--- config.mk ---
export PLATFORM = ihp-sg13g2
export DESIGN_NAME = online_otf_converter_flat
export DESIGN_NICKNAME = d
export VERILOG_FILES = /design/src/rtl/online_pkg.sv /design/src/rtl/online_otf_converter_if.sv /design/src/rtl/online_otf_converter.sv /design/src/flat_wrapper.sv
export SDC_FILE = /design/constraint.sdc
export NUM_CORES = 1
export LEC_CHECK = 0
export BUFFER_PORTS_ARGS = -buffer_cell sg13g2_buf_2
export CORE_MARGIN = 20
export CORE_UTILIZATION = 49
export DETAILED_ROUTE_END_ITERATION = 10
export PLACE_DENSITY = 0.7
export SYNTH_ARGS = -nofsm -noshare
export SYNTH_HDL_FRONTEND = slang
export SYNTH_SLANG_ARGS = --single-unit
--- constraint.sdc ---
create_clock -name clock -period 1.2 [get_ports clock]
set_input_delay 0.06 -clock clock [delete_from_list [all_inputs] [get_ports clock]]
set_output_delay 0.06 -clock clock [all_outputs]
set_load 0.01 [all_outputs]
--- src/rtl/online_pkg.sv ---
// Shared definitions for radix-2 online arithmetic: digit encoding, converter FSM states,
// and the on-the-fly conversion step used by converters and reference models.
package online_pkg;

    localparam logic [1:0] DIG_POS   = 2'b10;
    localparam logic [1:0] DIG_NEG   = 2'b01;
    localparam int         OTF_MAX_W = 32;

    typedef enum logic [1:0] {
        ST_IDLE,
        ST_SKIP,
        ST_COLLECT,
        ST_DONE
    } otf_state_e;

    typedef struct packed {
        logic [OTF_MAX_W-1:0] q;
        logic [OTF_MAX_W-1:0] qm;
    } otf_pair_t;

    // Callers truncate to their own width; dropping the MSBs keeps the sign correct.
    function automatic otf_pair_t otf_step(input logic [OTF_MAX_W-1:0] q,
                                           input logic [OTF_MAX_W-1:0] qm,
                                           input logic zp,
                                           input logic zn);
        otf_pair_t r;
        case ({zp, zn})
            DIG_POS: begin
                r.q  = {q[OTF_MAX_W-2:0], 1'b1};
                r.qm = {q[OTF_MAX_W-2:0], 1'b0};
            end
            DIG_NEG: begin
                r.q  = {qm[OTF_MAX_W-2:0], 1'b1};
                r.qm = {qm[OTF_MAX_W-2:0], 1'b0};
            end
            default: begin
                r.q  = {q[OTF_MAX_W-2:0], 1'b0};
                r.qm = {qm[OTF_MAX_W-2:0], 1'b1};
            end
        endcase
        return r;
    endfunction

endpackage

--- src/rtl/online_otf_converter_if.sv ---
// Digit-stream input and parallel-result output of the on-the-fly converter.
interface online_otf_converter_if #(
    parameter int OUT_DIGITS = 5
);
    logic                  start;
    logic                  zp;
    logic                  zn;
    logic [OUT_DIGITS:0]   result;
    logic                  result_valid;
    logic                  busy;

    modport master (
        output start, zp, zn,
        input  result, result_valid, busy
    );

    modport slave (
        input  start, zp, zn,
        output result, result_valid, busy
    );
endinterface

--- src/rtl/online_otf_converter.sv ---
// Converts an MSB-first signed-digit stream into two's complement with Q/QM on-the-fly registers.
// Result appears one cycle after the last digit; no backpressure, start is ignored while busy.
module online_otf_converter
    import online_pkg::*;
#(
    parameter int OUT_DIGITS = 5,
    parameter int DELTA      = 2
) (
    input  logic                    clock,
    input  logic                    reset,
    online_otf_converter_if.slave   bus
);

    localparam int W   = OUT_DIGITS + 1;
    localparam int DCW = (OUT_DIGITS > 1) ? $clog2(OUT_DIGITS) : 1;

    otf_state_e         r_state;
    otf_state_e         w_state_nxt;
    logic [3:0]         r_skip_cnt;
    logic [DCW-1:0]     r_dig_cnt;
    logic [W-1:0]       r_q;
    logic [W-1:0]       r_qm;
    logic [W-1:0]       r_result;
    logic               w_enter_collect;
    logic               w_last_digit;
    logic               w_accept_start;
    otf_pair_t          w_step;
    logic               w_unused;

    assign w_last_digit   = (r_dig_cnt == DCW'(OUT_DIGITS - 1));
    assign w_accept_start = ((r_state == ST_IDLE) || (r_state == ST_DONE)) && bus.start;
    assign w_step         = otf_step(OTF_MAX_W'(r_q), OTF_MAX_W'(r_qm), bus.zp, bus.zn);
    assign w_unused       = &{1'b0, w_step.q[OTF_MAX_W-1:W], w_step.qm[OTF_MAX_W-1:W]};

    // r_skip_cnt holds the number of SKIP cycles still to spend, this one included.
    always_comb begin
        w_state_nxt     = r_state;
        w_enter_collect = 1'b0;
        case (r_state)
            ST_IDLE, ST_DONE: begin
                if (bus.start) begin
                    if (DELTA == 1) begin
                        w_state_nxt     = ST_COLLECT;
                        w_enter_collect = 1'b1;
                    end else begin
                        w_state_nxt = ST_SKIP;
                    end
                end else begin
                    w_state_nxt = ST_IDLE;
                end
            end
            ST_SKIP: begin
                if (r_skip_cnt == 4'd1) begin
                    w_state_nxt     = ST_COLLECT;
                    w_enter_collect = 1'b1;
                end
            end
            ST_COLLECT: begin
                if (w_last_digit) begin
                    w_state_nxt = ST_DONE;
                end
            end
            default: w_state_nxt = ST_IDLE;
        endcase
    end

    always_ff @(posedge clock or posedge reset) begin
        if (reset) begin
            r_state <= ST_IDLE;
        end else begin
            r_state <= w_state_nxt;
        end
    end

    always_ff @(posedge clock or posedge reset) begin
        if (reset) begin
            r_skip_cnt <= '0;
            r_dig_cnt  <= '0;
            r_q        <= '0;
            r_qm       <= '1;
            r_result   <= '0;
        end else begin
            if (w_accept_start) begin
                r_skip_cnt <= 4'(DELTA - 1);
            end else if (r_state == ST_SKIP) begin
                r_skip_cnt <= r_skip_cnt - 4'd1;
            end

            if (w_enter_collect) begin
                r_dig_cnt <= '0;
                r_q       <= '0;
                r_qm      <= '1;
            end else if (r_state == ST_COLLECT) begin
                r_dig_cnt <= r_dig_cnt + DCW'(1);
                r_q       <= w_step.q[W-1:0];
                r_qm      <= w_step.qm[W-1:0];
                if (w_last_digit) begin
                    r_result <= w_step.q[W-1:0];
                end
            end
        end
    end

    assign bus.result       = r_result;
    assign bus.result_valid = (r_state == ST_DONE);
    assign bus.busy         = (r_state == ST_SKIP) || (r_state == ST_COLLECT);

endmodule

--- src/flat_wrapper.sv ---
// flat-port wrapper written by rule: the top's interface ports become plain ports
module online_otf_converter_flat import online_pkg::*;
#(
    parameter int OUT_DIGITS = 5,
    parameter int DELTA      = 2
)
  (clock, reset, bus_start, bus_zp, bus_zn, bus_result, bus_result_valid, bus_busy);
  online_otf_converter_if #(.OUT_DIGITS(OUT_DIGITS)) bus_i ();
  input  logic clock;
  input  logic reset;
  input wire logic [$bits(bus_i.start)-1:0] bus_start;
  input wire logic [$bits(bus_i.zp)-1:0] bus_zp;
  input wire logic [$bits(bus_i.zn)-1:0] bus_zn;
  output wire logic [$bits(bus_i.result)-1:0] bus_result;
  output wire logic [$bits(bus_i.result_valid)-1:0] bus_result_valid;
  output wire logic [$bits(bus_i.busy)-1:0] bus_busy;
  assign bus_i.start = bus_start;
  assign bus_i.zp = bus_zp;
  assign bus_i.zn = bus_zn;
  assign bus_result = bus_i.result;
  assign bus_result_valid = bus_i.result_valid;
  assign bus_busy = bus_i.busy;
  online_otf_converter #(.OUT_DIGITS(OUT_DIGITS), .DELTA(DELTA)) u_core (.clock(clock), .reset(reset), .bus(bus_i));
endmodule
==> results of run 1 <==
[cells by family (layout without fill, tap and decap cells)]
group	count (synthesis)	count (layout)	share of synthesized area, %
simple gates	48	48	19.9
compound gates	28	28	13.7
flops	25	25	56.1
buf+inv	10	36	3.24
mux	7	7	5.81
xor+xnor	2	2	1.33
[how the worst max path moves through the flow]
stage,slack [ns],start,cells after the start,end
after floorplan,0.33,u_core.r_state[1],5,u_core.r_q[0]
after global placement,0.21,u_core.r_state[1],5,u_core.r_qm[2]
after detailed placement,0.17,u_core.r_state[1],5,u_core.r_q[0]
after CTS,0.13,u_core.r_state[1],5,u_core.r_q[0]
after global routing,0.03,u_core.r_state[1],5,u_core.r_q[0]
final,0.14,u_core.r_state[1],5,u_core.r_q[0]
[area by class of cell]
cell class / instances / area [um2] / area share (%)
multi-input combinational: 85 / 889 / 37.1
timing repair buffer: 21 / 181 / 7.58
clock inverter: 3 / 16.3 / 0.682
inverter: 7 / 38.1 / 1.59
clock buffer: 5 / 45.4 / 1.89
sequential: 25 / 1220 / 51.1
[cell usage in the layout (no fill, tap or decap), types with 2 or more instances in the layout]
master    count
nor2b_1       3
nor4_2        2
nand2b_2      2
mux2_1        7
and2_1        7
nor3_1        6
a21o_1       11
nand2b_1      2
nand2_1       3
buf_1         8
inv_1        10
dfrbpq_1     25
buf_2        17
xnor2_1       2
o21ai_1       6
nor2_1       20
nand3_1       2
a21oi_1      10
[state kept, by name (all words and copies together) (netlist names)]
register           cells
u_core.bus.result      6
u_core.r_state         2
u_core.r_q             5
u_core.r_qm            5
u_core.r_dig_cnt       3
u_core.r_skip_cnt      4
[metal layers]
metal | GRT usage, % | share of wire [%]
Metal3 | 7.34 | 47
Metal2 | 11.1 | 52
Metal5 | 0 | 0
Metal4 | 0 | 1.1
[worst min-delay path: cells and delay by family]
family / cells / cell delay (ns)
buffers and inverters: 1 / 0.07
XOR/XNOR: 1 / 0.10
AO/OA/AOI/OAI: 1 / 0.07
[where the power goes]
group	switching, mW	internal, mW	total (mW)
clock	0.172	0.0913	0.263
sequential	0.160	1.55	1.71
combinational	0.361	0.366	0.726
total	0.692	2.01	2.70
[stage by stage]
step,cell area [um2],total power [mW],hold slack (ns)
2_1_floorplan,2180,2.24,0.222
3_3_place_gp,2330,2.44,0.292
3_5_place_dp,2330,2.47,0.293
4_1_cts,2400,2.72,0.112
5_1_grt,2400,2.87,0.121
6_report,2400,2.70,0.118
==> results by group, run 1 <==
Placement
  • Routability cong.: 0.484
  • Placement Setup Slack: 0.167 ns
  • Placed Cells: 138
  • DP HPWL: about 2500 um
  • PortBufs: 12

CTS
  • CTS resizes: 0
  • Inserted Clock Buffers: 5
  • Root Buffer: buf_2
  • CTS tree: done
  • Hold-fix buffers, CTS: 0
  • Clock Latency Late Sink: 0.21 ns
  • Sinks on Clock Net: 25
  • Clk buf depth: 2
  • Clk pin slew, worst setup/hold paths: 0.08 ns
  • H-tree Lvls: 2
  • Post-CTS Setup Inserts: 0

Timing
  • Final setup fails: 0
  • Worst Slack Setup Final: about 0.14 ns
  • Clock Skew: 0.0126 ns
  • Tcrit/Tclk final: between 80% and 90%
  • Setup TNS: 0 ns
  • Crit path time final: 1.06 ns
  • Final Hold Fails: 0
  • Max Clk Rate: 0.942 GHz
  • Worst slew margin: 91.2%
  • Worst-margin pin slew: approximately 0.22 ns
  • RSZ-0062 raised after global routing: false
  • Pins over their fanout limit: 0
  • Fin. max-slew vios: 0

Floorplanning
  • Core Box Area: 0.00401 mm2
  • IO Count: 13
  • Die width: 107 um
  • Die Area: 0.0114 mm2
  • Num rows: 16
  • Starting Density: between 50% and 60%
  • TAP cells: 0
  • Die Ht: 107 um

Critical path
  • Top cell family by delay on the critical path: simple AND/OR/NAND/NOR gates
  • Worst Path Buf+Inv: 1
  • Worst r2r src: u_core.r_state[1]
  • Depth of the most critical reg-to-reg path: 5
  • Crit path DAT: around 1.2 ns
  • CP cell instances: nand2b_2 > nor4_2 > nor2_1 > buf_4 > a21o_1
  • Max stage delay on crit path: around 0.25 ns
  • Worst R2R End: u_core.r_q[0]
  • CP max FO: 8
  • Crit Path Class: reg -> reg
  • WP data required: between 1 and 1.5 ns
  • Critical path launch point type: register
  • Worst path slowest cell: dfrbpq_1
  • Worst reg2reg setup slack: 0.14 ns
  • Crit end category: register

Worst hold path
  • Hold path cells: 3
  • Hold WC Path Type: in -> reg
  • Hold_sp: bus_zp
  • Hold path endpoint: u_core.bus.result[0]

Synthesis
  • Post-synth top area cell: dfrbpq_1
  • Seq cells post-synth: 25
  • Syn Inst Count: 120
  • Dominant synthesized flop cell: dfrbpq_1
  • Mapped Nets: 125
  • Netlist cell types: 20
  • Yosys warns: 1
  • Seq/Total Area, Yosys: a little under three fifths
  • Area contributors post-synth: dfrbpq_1 56%, nor2_1 6.6%, a21o_1 6.4%, mux2_1 5.8%, a21oi_1 4.2%
  • Post-synth top area share: 56.1%
  • Most frequent cell after synthesis: dfrbpq_1
  • Most frequent cells after synthesis: 25 x dfrbpq_1, 20 x nor2_1, 11 x a21o_1
  • Post-Syn Area: about 0.0022 mm2
  • Avg Cell Area, Syn: 18.2 um2

Global route
  • Grt total ovfl: 0
  • Vias in the first global route: 966
  • Largest net degree at the start of global routing: 9
  • Antenna violations before repair: 0
  • GRT Total Usage: 4.50%
  • Global-route wire length before repair: 5490 um

Routing
  • DRT iter0 DRCs: 26
  • Routed Antenna Nets: 0
  • Routed wl Metal4: 37 um
  • WL/cell: about 22 um
  • Detailed-route vias per instance: slightly above 6
  • Pre-antenna DRT Iters: 4
  • Via Count: 891
  • Metal2 WL: 1670 um
  • Metal3 WL: 1520 um
  • Total Wirelength: 3230 um
  • DRC Markers: 0

Power
  • P_leak: 109 nW
  • Max IR drop VDD: 0.00488 V
  • Pwr/cell area: 1130 mW/mm2

Final layout
  • Non-Filler Instances: 146
  • Utilization after layout: 59.8%
  • FILL cells: 216
  • Ant. Diodes: 0
  • Area grow syn2layout: 9.63%
  • # nets final: 150
  • Share of layout cells above drive strength 1: 15.8%

Run status
  • Status: completed

Run
  • Max-cap check violation count: 0
Note: power is estimated with default switching activity, not from simulation.
==> inputs of run 2 (changes only) <==
MAX_ROUTING_LAYER = Metal4   (was unset)
==> run 2 against run 1 <==
Against the previous run:
- final cell count unchanged
- core utilization unchanged
- worst setup slack about the same
- power barely moved
- count of clock-buffer cells in the layout unchanged
- critical endpoint unchanged
- sequential share of layout area unchanged
- combinational power about the same
- fmax hardly changed
==> results by group, run 2 (same netlist as run 1, synthesis figures left out) <==
Routing
  • Max layer used: Metal4
  • Via Count: 892 (+0.11%)
  • Routed wl Metal4: 51 um (+38%)
  • WL/cell: 22.1 um (unchanged)
  • Routed Antenna Nets: 0 (unchanged)
  • Metal3 WL: 1530 um (+0.72%)
  • Total Wirelength: 3230 um (unchanged)
  • DRC Markers: 0 (unchanged)
  • Metal2 WL: 1640 um (-1.5%)
  • DRT iter0 DRCs: 30 (+15%)
  • Pre-antenna DRT Iters: 4 (unchanged)
  • Detailed-route vias per instance: 6.11 (+0.11%)

CTS
  • Root Buffer: buf_2
  • Hold-fix buffers, CTS: 0 (unchanged)
  • Inserted Clock Buffers: 5 (unchanged)
  • H-tree Lvls: 2 (unchanged)
  • Sinks on Clock Net: 25 (unchanged)
  • Post-CTS Setup Inserts: 0 (unchanged)
  • Clock Latency Late Sink: 0.21 ns (about the same)
  • Clk buf depth: 2 (unchanged)
  • Clk pin slew, worst setup/hold paths: 0.08 ns (about the same)
  • CTS tree: done
  • CTS resizes: 0 (unchanged)

Critical path
  • Critical path launch point type: register
  • Worst reg2reg setup slack: 0.14 ns (about the same)
  • Worst path slowest cell: dfrbpq_1
  • WP data required: 1.30 ns (about the same)
  • CP cell instances: nand2b_2 > nor4_2 > nor2_1 > buf_4 > a21o_1
  • Crit end category: register
  • CP max FO: 8 (unchanged)
  • Worst R2R End: u_core.r_q[0]
  • Worst Path Buf+Inv: 1 (unchanged)
  • Crit Path Class: reg -> reg
  • Crit path DAT: 1.16 ns (about the same)
  • Worst r2r src: u_core.r_state[1]
  • Max stage delay on crit path: 0.25 ns (about the same)
  • Top cell family by delay on the critical path: simple AND/OR/NAND/NOR gates
  • Depth of the most critical reg-to-reg path: 5 (unchanged)

Global route
  • Grt total ovfl: 0 (unchanged)
  • Largest net degree at the start of global routing: 9 (unchanged)
  • GRT Total Usage: 6.25% (+1.8 points)
  • Vias in the first global route: 974 (+0.83%)
  • Global-route wire length before repair: 5490 um (+0.13%)
  • Antenna violations before repair: 0 (unchanged)

Floorplanning
  • Starting Density: 54.5% (unchanged)
  • Die Ht: 107 um (unchanged)
  • TAP cells: 0 (unchanged)
  • Num rows: 16 (unchanged)
  • Die Area: 0.0114 mm2 (unchanged)
  • Die width: 107 um (unchanged)
  • IO Count: 13 (unchanged)
  • Core Box Area: 0.00401 mm2 (unchanged)

Final layout
  • Utilization after layout: 59.8% (unchanged)
  • Most frequent cells in the layout: 25 x dfrbpq_1, 20 x nor2_1, 17 x buf_2
  • Area grow syn2layout: 9.63% (unchanged)
  • Share of layout cells above drive strength 1: 15.8% (unchanged)
  • FILL cells: 216 (unchanged)
  • # nets final: 150 (unchanged)
  • Commonest non-fill, non-tap cell in the layout: dfrbpq_1
  • Largest register FFs: 6 (unchanged)
  • Ant. Diodes: 0 (unchanged)

Placement
  • DP HPWL: 2460 um (unchanged)
  • PortBufs: 12 (unchanged)
  • Routability cong.: 0.595 (+23%)

Timing
  • Tcrit/Tclk final: 88.5% (about the same)
  • RSZ-0062 raised after global routing: false
  • Crit path time final: 1.06 ns (-0.0000750 ns)
  • Final Hold Fails: 0 (unchanged)
  • Pins over their fanout limit: 0 (unchanged)
  • Worst slew margin: 91.2% (about the same)
  • Setup TNS: 0 ns (unchanged)
  • Max Clk Rate: 0.942 GHz (about the same)
  • Final worst hold slack: 0.118 ns (+0.000385 ns)
  • Clock Skew: 0.0127 ns (+0.0000201 ns)
  • Final setup fails: 0 (unchanged)
  • Worst-margin pin slew: 0.222 ns (-0.000134 ns)
  • Fin. max-slew vios: 0 (unchanged)

Worst hold path
  • Hold_sp: bus_zp
  • Hold path endpoint: u_core.bus.result[0]
  • Hold path cells: 3 (unchanged)
  • Hold WC Path Type: in -> reg

Power
  • Switching share of power: 25.6% (-0.027 points)
  • Pwr/cell area: 1130 mW/mm2 (about the same)
  • NetSw: 0.691 mW (-0.14%)
  • Seq pwr share: 63.5% (about the same)
  • Logic pwr share: 26.8% (about the same)
  • Overall power: 2.70 mW (about the same)
  • Max IR drop VDD: 0.00490 V (+0.39%)
  • P_leak: 109 nW (unchanged)
  • Clock network fraction of design power: 9.7% (about the same)
  • P_int: 2.01 mW (about the same)

Run
  • Max-cap check violation count: 0 (unchanged)

Run status
  • Status: completed
[run 2: worst register-to-register path: stages, from the launching register on]
cell	delay (ns)
dfrbpq_1	0.25
nand2b_2	0.16
nor4_2	0.14
nor2_1	0.14
buf_4	0.12
a21o_1	0.12
[run 2: per-layer routing]
layer	up-vias	track usage, %
Metal5	-	-
Metal4	0	0
Metal3	8	7.34
Metal2	408	11.1
Metal1	476	-
[run 2: worst max-delay path by stage]
stage | to | startpoint | cells past startpoint
floorplan | u_core.r_q[0] | u_core.r_state[1] | 5
global route | u_core.r_q[0] | u_core.r_state[1] | 5
finish | u_core.r_q[0] | u_core.r_state[1] | 5
detailed placement | u_core.r_q[0] | u_core.r_state[1] | 5
CTS | u_core.r_q[0] | u_core.r_state[1] | 5
global placement | u_core.r_qm[2] | u_core.r_state[1] | 5
[run 2: stage by stage]
stage,cell area [um2],setup slack (ns),cells
2_1_floorplan,2180,0.327,120
3_3_place_gp,2330,0.211,138
3_5_place_dp,2330,0.167,138
4_1_cts,2400,0.130,146
5_1_grt,2400,0.0318,146
6_report,2400,0.138,146
[run 2: power groups by stage]
| stage | Sequential, mW | Combinational (mW) | Clock, mW |
|---|---|---|---|
| 2_1_floorplan | 1.71 | 0.524 | 0 |
| 3_3_place_gp | 1.72 | 0.719 | 0 |
| 3_5_place_dp | 1.74 | 0.733 | 0 |
| 4_1_cts | 1.72 | 0.736 | 0.272 |
| 5_1_grt | 1.74 | 0.818 | 0.303 |
| 6_report | 1.72 | 0.725 | 0.263 |
[run 2: area by class of cell]
cell class / count / area, um2 / share of cell area [%]
clock buffers: 5 / 45.4 / 1.89
clock inverters: 3 / 16.3 / 0.682
inverters: 7 / 38.1 / 1.59
multi-input cells: 85 / 889 / 37.1
flip-flops and latches: 25 / 1220 / 51.1
repair buffers: 21 / 181 / 7.58
==> inputs of run 3 (changes only) <==
REMOVE_ABC_BUFFERS = 1   (was unset)
==> run 3 against run 2 <==
Against the previous run:
- critical path depth unchanged
- sequential share of layout area decreased by 0.23 points
- worst setup slack worse by 0.0033 ns
- clock power is 3% higher
- sequential power about the same
- clock skew shrank 0.0022 ns
- count of clock-buffer cells in the layout unchanged
- largest power group unchanged
==> results by group, run 3 (same netlist as run 1, synthesis figures left out) <==
CTS
  • Clk pin slew, worst setup/hold paths: 0.08 ns (about the same)
  • Inserted Clock Buffers: 5 (unchanged)
  • H-tree Lvls: 2 (unchanged)
  • Clk buf depth: 2 (unchanged)
  • CTS resizes: 0 (unchanged)
  • Sinks on Clock Net: 25 (unchanged)
  • Post-CTS Setup Inserts: 0 (unchanged)
  • Hold-fix buffers, CTS: 0 (unchanged)
  • CTS tree: done
  • Root Buffer: buf_2
  • Clock Latency Late Sink: 0.21 ns (about the same)

Run
  • Max-cap check violation count: 0 (unchanged)

Power
  • Overall power: 2.70 mW (-0.28%)
  • Clock network fraction of design power: 10.0% (+0.3 points)
  • Logic pwr share: 26.7% (about the same)
  • P_leak: 109 nW (-0.21%)
  • Max IR drop VDD: 0.00522 V (+6.5%)
  • P_int: 2.01 mW (-0.32%)
  • Pwr/cell area: 1120 mW/mm2 (-0.74%)
  • NetSw: 0.690 mW (-0.18%)
  • Switching share of power: 25.6% (+0.026 points)
  • Seq pwr share: 63.3% (-0.2 points)

Global route
  • Grt total ovfl: 0 (unchanged)
  • GRT Total Usage: 6.16% (-0.092 points)
  • Vias in the first global route: 952 (-2.3%)
  • Global-route wire length before repair: 5450 um (-0.78%)
  • Largest net degree at the start of global routing: 9 (unchanged)
  • Antenna violations before repair: 0 (unchanged)

Placement
  • DP HPWL: 2410 um (-2.0%)
  • Placed cell area: 0.00234 mm2 (+0.47%)
  • PortBufs: 12 (unchanged)
  • Routability cong.: 0.592 (-0.64%)
  • Placed Cells: 140 (+1.4%)
  • Placement Setup Slack: 0.170 ns (+0.00346 ns)

Timing
  • Worst-margin pin slew: 0.238 ns (+0.0164 ns)
  • Final setup fails: 0 (unchanged)
  • Fin. max-slew vios: 0 (unchanged)
  • Setup TNS: 0 ns (unchanged)
  • Tcrit/Tclk final: 88.8% (+0.28 points)
  • Worst slew margin: 90.5% (-0.65 points)
  • Pins over their fanout limit: 0 (unchanged)
  • Worst Slack Setup Final: 0.135 ns (-0.00331 ns)
  • RSZ-0062 raised after global routing: false
  • Clock Skew: 0.0105 ns (-0.00219 ns)
  • Crit path time final: 1.07 ns (+0.00331 ns)
  • Final Hold Fails: 0 (unchanged)
  • Max Clk Rate: 0.939 GHz (-0.31%)

Worst hold path
  • Hold WC Path Type: in -> reg

Final layout
  • Largest register FFs: 6 (unchanged)
  • Cell area after layout: 0.00241 mm2 (+0.45%)
  • FILL cells: 219 (+1.4%)
  • Most frequent cells in the layout: 25 x dfrbpq_1, 20 x nor2_1, 19 x buf_2
  • Commonest non-fill, non-tap cell in the layout: dfrbpq_1
  • Area grow syn2layout: 10.1%
  • # nets final: 152 (+1.3%)
  • Share of layout cells above drive strength 1: 16.2% (+0.46 points)
  • Ant. Diodes: 0 (unchanged)
  • Non-Filler Instances: 148 (+1.4%)

Critical path
  • WP data required: 1.30 ns (about the same)
  • Crit end category: register
  • Crit Path Class: reg -> reg
  • Critical path launch point type: register
  • Crit path DAT: 1.16 ns (about the same)
  • CP max FO: 8 (unchanged)

Run status
  • Status: completed

Floorplanning
  • Die width: 107 um (unchanged)
  • IO Count: 13 (unchanged)
  • TAP cells: 0 (unchanged)
  • Die Area: 0.0114 mm2 (unchanged)
  • Core Box Area: 0.00401 mm2 (unchanged)
  • Starting Density: 54.5% (unchanged)
  • Die Ht: 107 um (unchanged)
  • Num rows: 16 (unchanged)

Routing
  • DRC Markers: 0 (unchanged)
  • WL/cell: 21.6 um (-2.1%)
  • Detailed-route vias per instance: 6.05 (-1.0%)
  • Via Count: 895 (+0.34%)
  • Routed Antenna Nets: 0 (unchanged)
  • Total Wirelength: 3200 um (-0.71%)
  • Pre-antenna DRT Iters: 4 (unchanged)
  • DRT iter0 DRCs: 43 (+43%)
-- run 3: changes by cell type in the layout (fill, tap and decap cells not counted), sizes merged --
cell,change
buf,+2
-- run 3: cell type report --
class / count / area, um2 / area share, %
flip-flops and latches: 25 / 1220 / 50.9
repair buffers: 23 / 192 / 7.99
multi-input cells: 85 / 889 / 37.0
inverters: 7 / 38.1 / 1.58
clock buffers: 5 / 45.4 / 1.89
clock inverters: 3 / 16.3 / 0.679
-- run 3: worst max-delay path, stage by stage, from the launching register on --
cell      delay [ns]
dfrbpq_1        0.25
nand2b_2        0.16
nor4_2          0.14
nor2_1          0.13
buf_2           0.14
a21o_1          0.13
-- run 3: power by group through the flow --
| stage | logic [mW] | registers (mW) | clock network [mW] |
|---|---|---|---|
| finish | 0.720 | 1.71 | 0.270 |
| detailed placement | 0.719 | 1.73 | 0 |
| CTS | 0.725 | 1.71 | 0.279 |
| global route | 0.811 | 1.73 | 0.311 |
| floorplan | 0.495 | 1.71 | 0 |
| global placement | 0.709 | 1.72 | 0 |
-- run 3: path summary, 6_finish.rpt --
path                                      start                   end  slack, ns  depth (start not counted)
hold / removal                           bus_zp  u_core.bus.result[0]       0.11                          3
min in group asynchronous                 reset     u_core.r_state[1]       0.13                          2
hold reg to reg            u_core.bus.result[3]  u_core.bus.result[3]       0.31                          2
max in group asynchronous                 reset  u_core.bus.result[2]       0.76                          3
setup reg to reg              u_core.r_state[1]        u_core.r_qm[1]       0.13                          5
setup / recovery              u_core.r_state[1]        u_core.r_qm[1]       0.13                          5
-- run 3: through the flow --
step	hold slack (ns)	utilization [%]
4_1_cts	0.103	60.1
5_1_grt	0.105	60.1
2_1_floorplan	0.222	-
3_5_place_dp	0.293	58.5
6_report	0.113	60.1
3_3_place_gp	0.292	58.5
-- run 3: routing by layer --
layer / vias up / global-route usage, % / wire length [um] / share of wire (%)
Metal1: 478 / - / - / -
Metal2: 400 / 10.2 / 1600 / 50
Metal3: 17 / 7.74 / 1540 / 48
Metal4: 0 / 0 / 61 / 1.9
Metal5: - / - / 0 / 0
